[src/rtl/drums_pkg.sv]
// Shared constants and types for the Drums Hero pad front end.
// Optional 2-FF pad synchronizer is enabled by defining DRUMS_PAD_SYNC_EN.
package drums_pkg;
    localparam int NUM_PADS        = 4;
    localparam int CLK_HZ          = 50_000_000;
    localparam int DEBOUNCE_CYCLES = CLK_HZ / 1000;

    typedef logic [NUM_PADS-1:0] pad_vec_t;
endpackage

[src/rtl/pad_debounce_channel.sv]
// One pad channel: optional 2-FF synchronizer, stability counter, stable level register.
// DRUMS_PAD_SYNC_EN selects the synchronized sample; otherwise the raw input is compared directly.
module pad_debounce_channel
    import drums_pkg::*;
#(
    parameter int STABLE_CYCLES = DEBOUNCE_CYCLES,
    parameter int CNT_W         = $clog2(STABLE_CYCLES + 1)
) (
    input  logic Clock,
    input  logic Reset_n,
    input  logic i_raw,
    output logic o_level,
    output logic o_level_next
);
    localparam logic [CNT_W-1:0] CNT_LAST = CNT_W'(STABLE_CYCLES - 1);

    logic             w_sample;
    logic             w_level_next;
    logic [CNT_W-1:0] w_cnt_next;
    logic             r_level;
    logic [CNT_W-1:0] r_cnt;

`ifdef DRUMS_PAD_SYNC_EN
    logic r_s0;
    logic r_s1;

    always_ff @(posedge Clock or negedge Reset_n) begin
        if (!Reset_n) begin
            r_s0 <= 1'b0;
            r_s1 <= 1'b0;
        end else begin
            r_s0 <= i_raw;
            r_s1 <= r_s0;
        end
    end

    assign w_sample = r_s1;
`else
    assign w_sample = i_raw;
`endif

    // Any sample that matches the accepted level clears progress, so bounces never accumulate.
    always_comb begin
        w_level_next = r_level;
        w_cnt_next   = r_cnt;
        if (w_sample == r_level) begin
            w_cnt_next = '0;
        end else if (r_cnt == CNT_LAST) begin
            w_level_next = w_sample;
            w_cnt_next   = '0;
        end else begin
            w_cnt_next = r_cnt + CNT_W'(1);
        end
    end

    always_ff @(posedge Clock or negedge Reset_n) begin
        if (!Reset_n) begin
            r_level <= 1'b0;
            r_cnt   <= '0;
        end else begin
            r_level <= w_level_next;
            r_cnt   <= w_cnt_next;
        end
    end

    assign o_level      = r_level;
    assign o_level_next = w_level_next;
endmodule

[src/rtl/drum_pad_debouncer.sv]
// Multi-channel pad synchronizer/debouncer with a registered any-pad-pressed flag.
// Define DRUMS_PAD_SYNC_EN for asynchronous pad inputs (adds the 2-FF synchronizer).
module drum_pad_debouncer
    import drums_pkg::*;
#(
    parameter int CHANNELS      = NUM_PADS,
    parameter int STABLE_CYCLES = DEBOUNCE_CYCLES
) (
    input  logic                Clock,
    input  logic                Reset_n,
    input  logic [CHANNELS-1:0] PadRaw,
    output logic [CHANNELS-1:0] PadLevel,
    output logic                PadAny
);
    localparam int CNT_W = $clog2(STABLE_CYCLES + 1);

    logic [CHANNELS-1:0] w_level;
    logic [CHANNELS-1:0] w_level_next;
    logic                r_pad_any;

    for (genvar gi = 0; gi < CHANNELS; gi++) begin : g_chan
        pad_debounce_channel #(
            .STABLE_CYCLES (STABLE_CYCLES),
            .CNT_W         (CNT_W)
        ) u_chan (
            .Clock        (Clock),
            .Reset_n      (Reset_n),
            .i_raw        (PadRaw[gi]),
            .o_level      (w_level[gi]),
            .o_level_next (w_level_next[gi])
        );
    end

    // Built from next-state levels so PadAny moves on the same edge as the causing PadLevel bit.
    always_ff @(posedge Clock or negedge Reset_n) begin
        if (!Reset_n) begin
            r_pad_any <= 1'b0;
        end else begin
            r_pad_any <= |w_level_next;
        end
    end

    assign PadLevel = w_level;
    assign PadAny   = r_pad_any;
endmodule
[config.mk]
export PLATFORM = ihp-sg13g2
export DESIGN_NAME = drum_pad_debouncer
export DESIGN_NICKNAME = d
export VERILOG_FILES = /design/src/rtl/drums_pkg.sv /design/src/rtl/pad_debounce_channel.sv /design/src/rtl/drum_pad_debouncer.sv
export SDC_FILE = /design/constraint.sdc
export NUM_CORES = 1
export LEC_CHECK = 0
export BUFFER_PORTS_ARGS = -buffer_cell sg13g2_buf_1
export CAP_MARGIN = 20
export CORE_MARGIN = 25
export CORE_UTILIZATION = 44
export CTS_CLUSTER_SIZE = 4
export DETAILED_ROUTE_END_ITERATION = 6
export GPL_TIMING_DRIVEN = 0
export HOLD_SLACK_MARGIN = 0.08
export MAX_ROUTING_LAYER = Metal4
export PLACE_DENSITY_LB_ADDON = 0.3
export SETUP_SLACK_MARGIN = 0.05
export SLEW_MARGIN = 20
export SYNTH_ARGS = -nofsm -noshare
export SYNTH_HDL_FRONTEND = slang
export SYNTH_SLANG_ARGS = --single-unit
[constraint.sdc]
create_clock -name Clock -period 1.6 [get_ports Clock]
set_clock_uncertainty 0.1 [all_clocks]
set_input_delay 0.48 -clock Clock [delete_from_list [all_inputs] [get_ports Clock]]
set_output_delay 0.48 -clock Clock [all_outputs]
set_load 0.01 [all_outputs]
==> summary.txt, run 1 <==
Timing
  • FMAX: 706.6 MHz
  • Setup_tns: 0 ns
  • Relative slew slack: 85.47%
  • Final Max Tran Viols: 0
  • Tcrit/Tclk final: 88.45%
  • Hold Violations, Final: 0
  • Slew @ Worst Pin: 0.3643 ns
  • Max-fanout violation count: 1
  • # setup viols final: 0
  • Unrepaired setup endpoints after global routing: false
  • Tmin final: 1.415 ns

Setup path
  • Reg-to-Reg Start: g_chan[3].u_chan.r_cnt[0]
  • CP Buf/Inv Count: 2
  • Critical Path Max Stage Delay: 0.25 ns
  • CP top delay family: simple AND/OR/NAND/NOR gates
  • Required @ worst endpoint: 1.72 ns
  • Reg2Reg Setup Slack: 0.18 ns
  • Crit Path Class: reg -> reg
  • Critical Path End Type: register
  • Worst Setup SP: g_chan[3].u_chan.r_cnt[0]
  • CP max-delay cell: and4_1
  • Reg-to-Reg End: g_chan[3].u_chan.r_cnt[11]
  • Crit path arrival time: 1.53 ns
  • Worst reg-to-reg path cell count: 7
  • Critical path launch point type: register
  • CP cell instances: and4_1 > and4_1 > buf_2 > buf_2 > nand4_1 > xor2_1 > nor2_1
  • CP max FO: 8

Synthesis
  • Syn Area/Cell: 18.41 um2
  • Count leader, synth: nor2_1
  • Primary FF master, synth: dfrbpq_1
  • Post-Synthesis Net Count: ~330
  • Yosys top cell by area: dfrbpq_1
  • Synth area leaders: dfrbpq_1 (57%), nor2_1 (8.7%), xor2_1 (8.6%)
  • Yosys warnings: 1
  • Synth cell count leaders: nor2_1 (71), dfrbpq_1 (69), xor2_1 (35)
  • Yosys cell types: 22
  • Synth Cell Area: 0.005928 mm2
  • Area share of the largest cell type after synthesis: between 50% and 60%
  • Post-synthesis sequential area ratio: a little under three fifths
  • Mapped Cells: between 300 and 400
  • Seq cells post-synth: 69

Placed design
  • Port Buf Inserts: 10
  • Global placement routability congestion: about 0.54
  • DP HPWL: 6.142 mm

Power and ir drop
  • Power Density: 580.9 mW/mm2
  • Total power: 3.817 mW
  • Static Leak: 434.5 nW
  • Peak VDD IR: 3.324 mV

Layout
  • Share of layout cells above drive strength 1: 5.585%
  • Multi-input gate area: 0.002442 mm2
  • Fill cells: 731
  • Register area: 0.003380 mm2
  • Final nets: around 370
  • Ant. Diodes: 0
  • Area grow syn2layout: 10.84%

Drt
  • WL Metal2: 4.760 mm
  • Drt pass-1 iters: 4
  • Routed WL: 8.458 mm
  • DR vias/cell: 6.035
  • Final ANT Viol Nets: 0
  • Residual DRC count: 0
  • Routed length on Metal4: 38 um
  • Metal3 wire len: 3.659 mm
  • Via count: approximately 2,300
  • Starting DRC count in detailed routing: 126
  • DR WL/cell: about 22 um

Global route
  • Total track usage: under 10%
  • Pin count of the biggest net entering global routing: 17
  • Number of global-route vias before repair: about 2,400
  • Initial antenna violation count: 0
  • First-pass GRT wire length: 14.54 mm
  • Grt total ovfl: 0

Clock tree
  • Total CTS buffers: 17
  • Clock tree buffer depth: 2
  • Clock transition at the registers of the reported paths: 0.03 ns
  • Clock latency on the worst-skew pair: 0.34 ns
  • Hold buffer count at cts: 0
  • Clock sink count: 69
  • Root Buffer: buf_4
  • CTS H-Tree Depth: 4
  • CTS tree: built

Die
  • Starting Density: 45.38%
  • Number of cell rows: 30
  • TAP cells: 0
  • Die Height: 166.1 um
  • Chip width: 166.1 um
  • # IOs: 11
  • Core area: around 0.013 mm2
  • Die area: 0.02758 mm2

Hold path
  • Worst Hold Path Cells: 1
  • HP Class: reg -> reg
  • Startpoint of the worst hold path: g_chan[2].u_chan.r_cnt[0]
  • Hold EP: g_chan[2].u_chan.r_cnt[0]

Status
  • Status: complete, but fails checks
  • Failing checks: fanout limit

Run
  • Max cap viols: 0
==> cell families (layout without fill, tap and decap cells) <==
group	after synthesis	count (layout)	synth area share [%]
simple gates	167	167	24.18
compound gates	4	4	0.6122
buf+inv	16	70	1.775
flops	69	69	57.02
mux	4	4	1.224
xor+xnor	62	62	15.18
==> per-layer routing <==
metal / vias up / part of all wire (%) / track usage [%]
Metal1: 1222 / - / -
Metal2: 1037 / 56 / 12.01
Metal3: 10 / 43 / 6.774
Metal4: 0 / 0.45 / 0
Metal5: - / 0 / -
==> per-stage QoR <==
step	instances	utilization, %	hold WS, ns	instance area, um2	setup WS, ns
detailed placement	348	46.82	0.1854	6116	-0.03936
floorplan	322	-	0.1696	5928	0.3817
global placement	332	45.93	0.1806	6000	-0.8766
CTS	376	50.28	0.1957	6568	0.1261
global route	376	50.29	0.2081	6570	0.07210
finish	376	50.29	0.1945	6570	0.1848
==> layout by cell type (no fill, tap or decap) <==
cell      synthesis  layout
nor2_1           71      71
dfrbpq_1         69      69
xor2_1           35      35
buf_1             8      33
xnor2_1          27      27
nand2_1          21      21
nand3_1          21      21
inv_1             7      18
nand4_1          16      16
buf_8             0      16
nor3_1           10      10
and2_1            9       9
and3_1            5       5
nor4_1            4       4
nand2b_1          4       4
mux2_1            4       4
and4_1            3       3
buf_2             1       2
o21ai_1           2       2
a21oi_1           2       2
nor2_2            1       1
nor3_2            1       1
or4_1             1       1
buf_4             0       1
==> report_power, final <==
part           switching [mW]  total, mW  internal (mW)
clock                   0.486       1.26          0.774
combinational          0.0810      0.130         0.0488
sequential             0.0334       2.43           2.39
==> state kept, by name, indices dropped and copies added, names as in the netlist <==
register	cells
PadAny	1
g_chan.u_chan.r_cnt	64
g_chan.u_chan.o_level	4
==> worst max path at each step <==
stage | end | slack, ns | depth (start not counted)
final | g_chan[3].u_chan.r_cnt[11] | 0.18 | 7
after floorplan | g_chan[3].u_chan.r_cnt[11] | 0.38 | 6
after global routing | g_chan[3].u_chan.r_cnt[14] | 0.07 | 7
after CTS | g_chan[3].u_chan.r_cnt[14] | 0.13 | 7
after global placement | g_chan[3].u_chan.r_cnt[15] | -0.88 | 1
after detailed placement | g_chan[1].u_chan.r_cnt[2] | -0.04 | 4
==> area by class of cell <==
class                   count  area share, %
clock buffers              17          5.965
flip-flops and latches     69          51.45
inverters                   7         0.5800
plain buffers               9          1.022
clock inverters            11         0.9114
repair buffers             26          2.900
multi-input cells         237          37.17
==> worst reg2reg max path: stages (launching register included) <==
cell	delay (ns)
dfrbpq_1	0.23
and4_1	0.25
and4_1	0.18
buf_2	0.08
buf_2	0.12
nand4_1	0.15
xor2_1	0.13
nor2_1	0.06
==> what timing repair did <==
| action | in CTS | in global routing |
|---|---|---|
| gates resized for setup | 0 | 1 |
| setup endpoints to repair | 0 | 3 |
| setup buffers | 0 | 0 |
Power figures use the tool's default switching activity.
==> run 2: changes to the inputs <==
CELL_PAD_IN_SITES_DETAIL_PLACEMENT = 1   (was unset)
CELL_PAD_IN_SITES_GLOBAL_PLACEMENT = 1   (was unset)
==> summary.txt, run 2 (synthesis results as in run 1) <==
Status
  • Status: complete, but fails checks
  • Failing checks: fanout limit

Layout
  • Max FFs per register: 64 (unchanged)
  • Final nets: 373 (unchanged)
  • Commonest cells after routing, fill and taps aside: nor2_1 (71), dfrbpq_1 (69), xor2_1 (35)
  • Area grow syn2layout: 10.84% (unchanged)
  • Reg with most FFs: g_chan.u_chan.r_cnt
  • Ant. Diodes: 0 (unchanged)
  • Commonest non-fill, non-tap cell in the layout: nor2_1
  • Share of layout cells above drive strength 1: 5.585% (unchanged)
  • Util after Layout: 50.29% (unchanged)

Timing
  • Worst hold margin: 0.2014 ns (+0.006900 ns)
  • Max-fanout violation count: 1 (unchanged)
  • Tmin final: 1.412 ns (-0.003647 ns)
  • FMAX: 708.5 MHz (+0.26%)
  • # setup viols final: 0 (unchanged)
  • Hold Violations, Final: 0 (unchanged)
  • Final Max Tran Viols: 0 (unchanged)
  • Relative slew slack: 85.37% (-0.099 points)
  • Unrepaired setup endpoints after global routing: false
  • Slew @ Worst Pin: 0.3667 ns (+0.002486 ns)
  • Setup_tns: 0 ns (unchanged)
  • Tcrit/Tclk final: 88.22% (-0.23 points)
  • Setup ws final: 0.1885 ns (+0.003647 ns)

Die
  • Die Height: 166.1 um (unchanged)
  • Core area: 0.01306 mm2 (unchanged)
  • # IOs: 11 (unchanged)
  • Chip width: 166.1 um (unchanged)
  • Die area: 0.02758 mm2 (unchanged)
  • Starting Density: 45.38% (unchanged)
  • Number of cell rows: 30 (unchanged)
  • TAP cells: 0 (unchanged)

Power and ir drop
  • Total power: 3.819 mW (about the same)
  • Peak VDD IR: 2.742 mV (-18%)
  • Power Density: 581.3 mW/mm2 (about the same)
  • Static Leak: 398.9 nW (-8.2%)

Setup path
  • Critical Path End Type: register
  • Required @ worst endpoint: 1.71 ns (about the same)
  • CP top delay family: simple AND/OR/NAND/NOR gates
  • Reg2Reg Setup Slack: 0.19 ns (about the same)
  • Crit Path Class: reg -> reg
  • Reg-to-Reg End: g_chan[3].u_chan.r_cnt[11]
  • Reg-to-Reg Start: g_chan[3].u_chan.r_cnt[0]
  • CP max FO: 8 (unchanged)
  • CP cell instances: and4_1 > and4_1 > buf_2 > buf_2 > nand4_1 > xor2_1 > nor2_1
  • CP Buf/Inv Count: 2 (unchanged)
  • Worst reg-to-reg path cell count: 7 (unchanged)
  • Crit path arrival time: 1.52 ns (about the same)
  • CP max-delay cell: and4_1
  • Critical Path Max Stage Delay: 0.25 ns (about the same)
  • Critical path launch point type: register

Drt
  • DR WL/cell: 24.03 um (+6.8%)
  • Starting DRC count in detailed routing: 91 (-28%)
  • Via count: 2,268 (-0.044%)
  • Drt pass-1 iters: 4 (unchanged)
  • Final ANT Viol Nets: 0 (unchanged)
  • DR vias/cell: 6.032 (about the same)
  • Residual DRC count: 0 (unchanged)
  • Routed WL: 9.037 mm (+6.8%)

Clock tree
  • CTS H-Tree Depth: 4 (unchanged)
  • # resized after CTS: 0 (unchanged)
  • Clock transition at the registers of the reported paths: 0.03 ns (about the same)
  • Clock tree buffer depth: 2 (unchanged)
  • Clock sink count: 69 (unchanged)
  • CTS tree: built
  • Clock latency on the worst-skew pair: 0.33 ns (about the same)
  • Post-CTS setup buffers: 0 (unchanged)
  • Hold buffer count at cts: 0 (unchanged)
  • Total CTS buffers: 17 (unchanged)
  • Root Buffer: buf_4

Run
  • Max cap viols: 0 (unchanged)

Placed design
  • Port Buf Inserts: 10 (unchanged)
  • DP HPWL: 6.637 mm (+8.1%)
  • Global placement routability congestion: 0.5372 (-0.70%)
  • Worst slack, placed: -0.08412 ns (-0.04476 ns)

Hold path
  • Worst Hold Path Cells: 1 (unchanged)
  • Startpoint of the worst hold path: g_chan[2].u_chan.r_cnt[0]
  • HP Class: reg -> reg
  • Hold EP: g_chan[2].u_chan.r_cnt[0]

Global route
  • Grt total ovfl: 0 (unchanged)
  • Initial antenna violation count: 0 (unchanged)
  • Number of global-route vias before repair: 2,555 (+5.9%)
  • Total track usage: 6.574% (+0.27 points)
  • Pin count of the biggest net entering global routing: 17 (unchanged)
  • First-pass GRT wire length: 15.44 mm (+6.1%)
## run 2: cell counts in the layout (fill, tap and decap cells not counted)
Identical to the previous run, type by type.
## run 2: per-stage QoR
step                      instances  cell area (um2)
after floorplan                 322             5928
after global placement          332             6000
after detailed placement        348             6116
after CTS                       376             6568
after global routing            376             6570
final                           376             6570
## run 2: power by group
group	switching [mW]	internal, mW
clock network	0.487	0.773
logic	0.0834	0.0488
registers	0.0334	2.39
## run 2: how the worst max path moves through the flow
stage | depth (start not counted) | end | startpoint
finish | 7 | g_chan[3].u_chan.r_cnt[11] | g_chan[3].u_chan.r_cnt[0]
global route | 5 | PadAny | g_chan[2].u_chan.r_cnt[0]
CTS | 7 | g_chan[3].u_chan.r_cnt[11] | g_chan[3].u_chan.r_cnt[0]
detailed placement | 4 | g_chan[1].u_chan.r_cnt[14] | Reset_n
global placement | 1 | g_chan[3].u_chan.r_cnt[14] | Reset_n
floorplan | 6 | g_chan[3].u_chan.r_cnt[11] | g_chan[3].u_chan.r_cnt[0]
## run 2: metal layers
| metal | vias up | GRT usage [%] | routed length, um |
|---|---|---|---|
| Metal4 | 0 | 0 | 58 |
| Metal5 | - | - | 0 |
| Metal1 | 1222 | - | - |
| Metal3 | 6 | 7.034 | 3810 |
| Metal2 | 1040 | 12.56 | 5168 |
## run 2: cell type report
cell class | count | area, um2
fill | 850 | 6494
sequential | 69 | 3380
multi-input combinational | 237 | 2442
clock buffer | 17 | 391.9
timing repair buffer | 26 | 190.5
buffer | 9 | 67.13
clock inverter | 11 | 59.88
inverter | 7 | 38.10
==> run 3: changes to the inputs <==
clock period = 1.56 ns   (was 1.6 ns; I/O delays follow)
==> summary.txt, run 3 (synthesis results as in run 1) <==
Status
  • Status: complete, but fails checks
  • Failing checks: fanout limit

Layout
  • Util after Layout: 50.29% (unchanged)
  • Commonest non-fill, non-tap cell in the layout: nor2_1
  • Commonest cells after routing, fill and taps aside: nor2_1 (71), dfrbpq_1 (69), xor2_1 (35)
  • Ant. Diodes: 0 (unchanged)
  • Share of layout cells above drive strength 1: 5.585% (unchanged)
  • Reg with most FFs: g_chan.u_chan.r_cnt
  • Max FFs per register: 64 (unchanged)
  • Final nets: 373 (unchanged)
  • Area grow syn2layout: 10.84% (unchanged)

Timing
  • Slew @ Worst Pin: 0.3667 ns (unchanged)
  • Tcrit/Tclk final: 90.48% (+2.3 points)
  • Tmin final: 1.412 ns (unchanged)
  • # setup viols final: 0 (unchanged)
  • FMAX: 708.5 MHz (unchanged)
  • Hold Violations, Final: 0 (unchanged)
  • Final Max Tran Viols: 0 (unchanged)
  • Max-fanout violation count: 1 (unchanged)
  • Worst hold margin: 0.2008 ns (-0.0006440 ns)
  • Setup_tns: 0 ns (unchanged)
  • Unrepaired setup endpoints after global routing: false
  • Relative slew slack: 85.37% (unchanged)

Power and ir drop
  • Net Sw Frac: 15.82% (about the same)
  • Clock share of power: 33.0% (about the same)
  • Seq pwr share: 63.5% (about the same)
  • Internal power: 3.297 mW (+2.6%)
  • Static Leak: 398.9 nW (unchanged)
  • Peak VDD IR: 2.812 mV (+2.6%)
  • Power Density: 596.2 mW/mm2 (+2.6%)
  • Combinational share of power: 3.5% (about the same)
  • Total power: 3.917 mW (+2.6%)
  • Switching power: 619.7 uW (+2.6%)

Setup path
  • CP max FO: 8 (unchanged)
  • Critical path launch point type: register
  • Critical path endpoint: g_chan[3].u_chan.r_cnt[11]
  • Reg-to-Reg Start: g_chan[3].u_chan.r_cnt[0]
  • Worst Setup SP: g_chan[3].u_chan.r_cnt[0]
  • Reg-to-Reg End: g_chan[3].u_chan.r_cnt[11]
  • Crit path arrival time: 1.52 ns (about the same)
  • Crit Path Class: reg -> reg
  • Critical Path End Type: register
  • Worst reg-to-reg path cell count: 7 (unchanged)
  • Required @ worst endpoint: 1.67 ns (-0.04 ns)
  • Reg2Reg Setup Slack: 0.15 ns (-0.04 ns)

Drt
  • Metal3 wire len: 3.810 mm (unchanged)
  • DR WL/cell: 24.04 um (about the same)
  • Routed length on Metal4: 58 um (unchanged)
  • Via count: 2,268 (unchanged)
  • Routed WL: 9.038 mm (about the same)
  • Final ANT Viol Nets: 0 (unchanged)
  • Residual DRC count: 0 (unchanged)
  • WL Metal2: 5.169 mm (about the same)
  • Drt pass-1 iters: 4 (unchanged)
  • Top layer in use: Metal4
  • Starting DRC count in detailed routing: 86 (-5.5%)
  • DR vias/cell: 6.032 (unchanged)

Clock tree
  • Post-CTS setup buffers: 0 (unchanged)
  • Total CTS buffers: 17 (unchanged)
  • Clock tree buffer depth: 2 (unchanged)
  • Root Buffer: buf_4
  • Clock transition at the registers of the reported paths: 0.03 ns (about the same)
  • Clock latency on the worst-skew pair: 0.33 ns (about the same)
  • CTS H-Tree Depth: 4 (unchanged)
  • Clock sink count: 69 (unchanged)
  • CTS tree: built

Global route
  • Number of global-route vias before repair: 2,555 (unchanged)
  • Total track usage: 6.574% (unchanged)
  • Initial antenna violation count: 0 (unchanged)
  • Pin count of the biggest net entering global routing: 17 (unchanged)
  • First-pass GRT wire length: 15.44 mm (unchanged)
  • Grt total ovfl: 0 (unchanged)

Die
  • Starting Density: 45.38% (unchanged)
  • # IOs: 11 (unchanged)
  • Die area: 0.02758 mm2 (unchanged)
  • TAP cells: 0 (unchanged)
  • Number of cell rows: 30 (unchanged)
  • Die Height: 166.1 um (unchanged)
  • Core area: 0.01306 mm2 (unchanged)
  • Chip width: 166.1 um (unchanged)

Hold path
  • HP Class: reg -> reg

Placed design
  • Global placement routability congestion: 0.5372 (unchanged)
  • DP HPWL: 6.637 mm (unchanged)
  • Port Buf Inserts: 10 (unchanged)

Run
  • Max cap viols: 0 (unchanged)
[run 3: metrics by stage]
stage          std cells  setup WS (ns)  instance area, um2
3_5_place_dp         348        -0.1121                6116
5_1_grt              376        0.05429                6570
3_3_place_gp         332        -0.9380                6000
2_1_floorplan        322         0.3417                5928
4_1_cts              376        0.07746                6568
6_report             376         0.1485                6570
[run 3: how the worst min path moves through the flow]
stage,end,cells past startpoint,start
after detailed placement,g_chan[2].u_chan.r_cnt[0],1,g_chan[2].u_chan.r_cnt[0]
final,g_chan[2].u_chan.r_cnt[0],1,g_chan[2].u_chan.r_cnt[0]
after floorplan,g_chan[2].u_chan.r_cnt[0],1,g_chan[2].u_chan.r_cnt[0]
after global placement,g_chan[2].u_chan.r_cnt[0],1,g_chan[2].u_chan.r_cnt[0]
after CTS,g_chan[2].u_chan.r_cnt[0],1,g_chan[2].u_chan.r_cnt[0]
after global routing,g_chan[2].u_chan.r_cnt[0],1,g_chan[2].u_chan.r_cnt[0]
[run 3: final cells by class]
class	instances	area (um2)
buffer	9	67.13
multi-input combinational	237	2442
clock inverter	11	59.88
clock buffer	17	391.9
timing repair buffer	26	190.5
inverter	7	38.10
sequential	69	3380
fill	850	6494
[run 3: power by group through the flow]
stage                     Sequential [mW]  Combinational, mW  Clock (mW)
after detailed placement             2.51              0.139           0
after global placement               2.52              0.122           0
final                                2.49              0.136        1.29
after global routing                 2.49              0.154        1.41
after floorplan                      2.51             0.0740           0
after CTS                            2.49              0.140        1.33
[run 3: what timing repair did]
| item | CTS | global route |
|---|---|---|
| endpoints found under the setup margin | 0 | 5 |
| hold buffers | 0 | 0 |
| gates resized for setup | 0 | 1 |
[run 3: per-layer routing]
metal / GRT usage (%) / up-vias
Metal1: - / 1222
Metal2: 12.56 / 1040
Metal3: 7.034 / 6
Metal4: 0 / 0
Metal5: - / -
[run 3: critical path: stages, from the launching register on]
cell and delay, ns:
dfrbpq_1 0.23, and4_1 0.25, and4_1 0.18, buf_2 0.08, buf_2 0.12, nand4_1 0.14
xor2_1 0.13, nor2_1 0.06
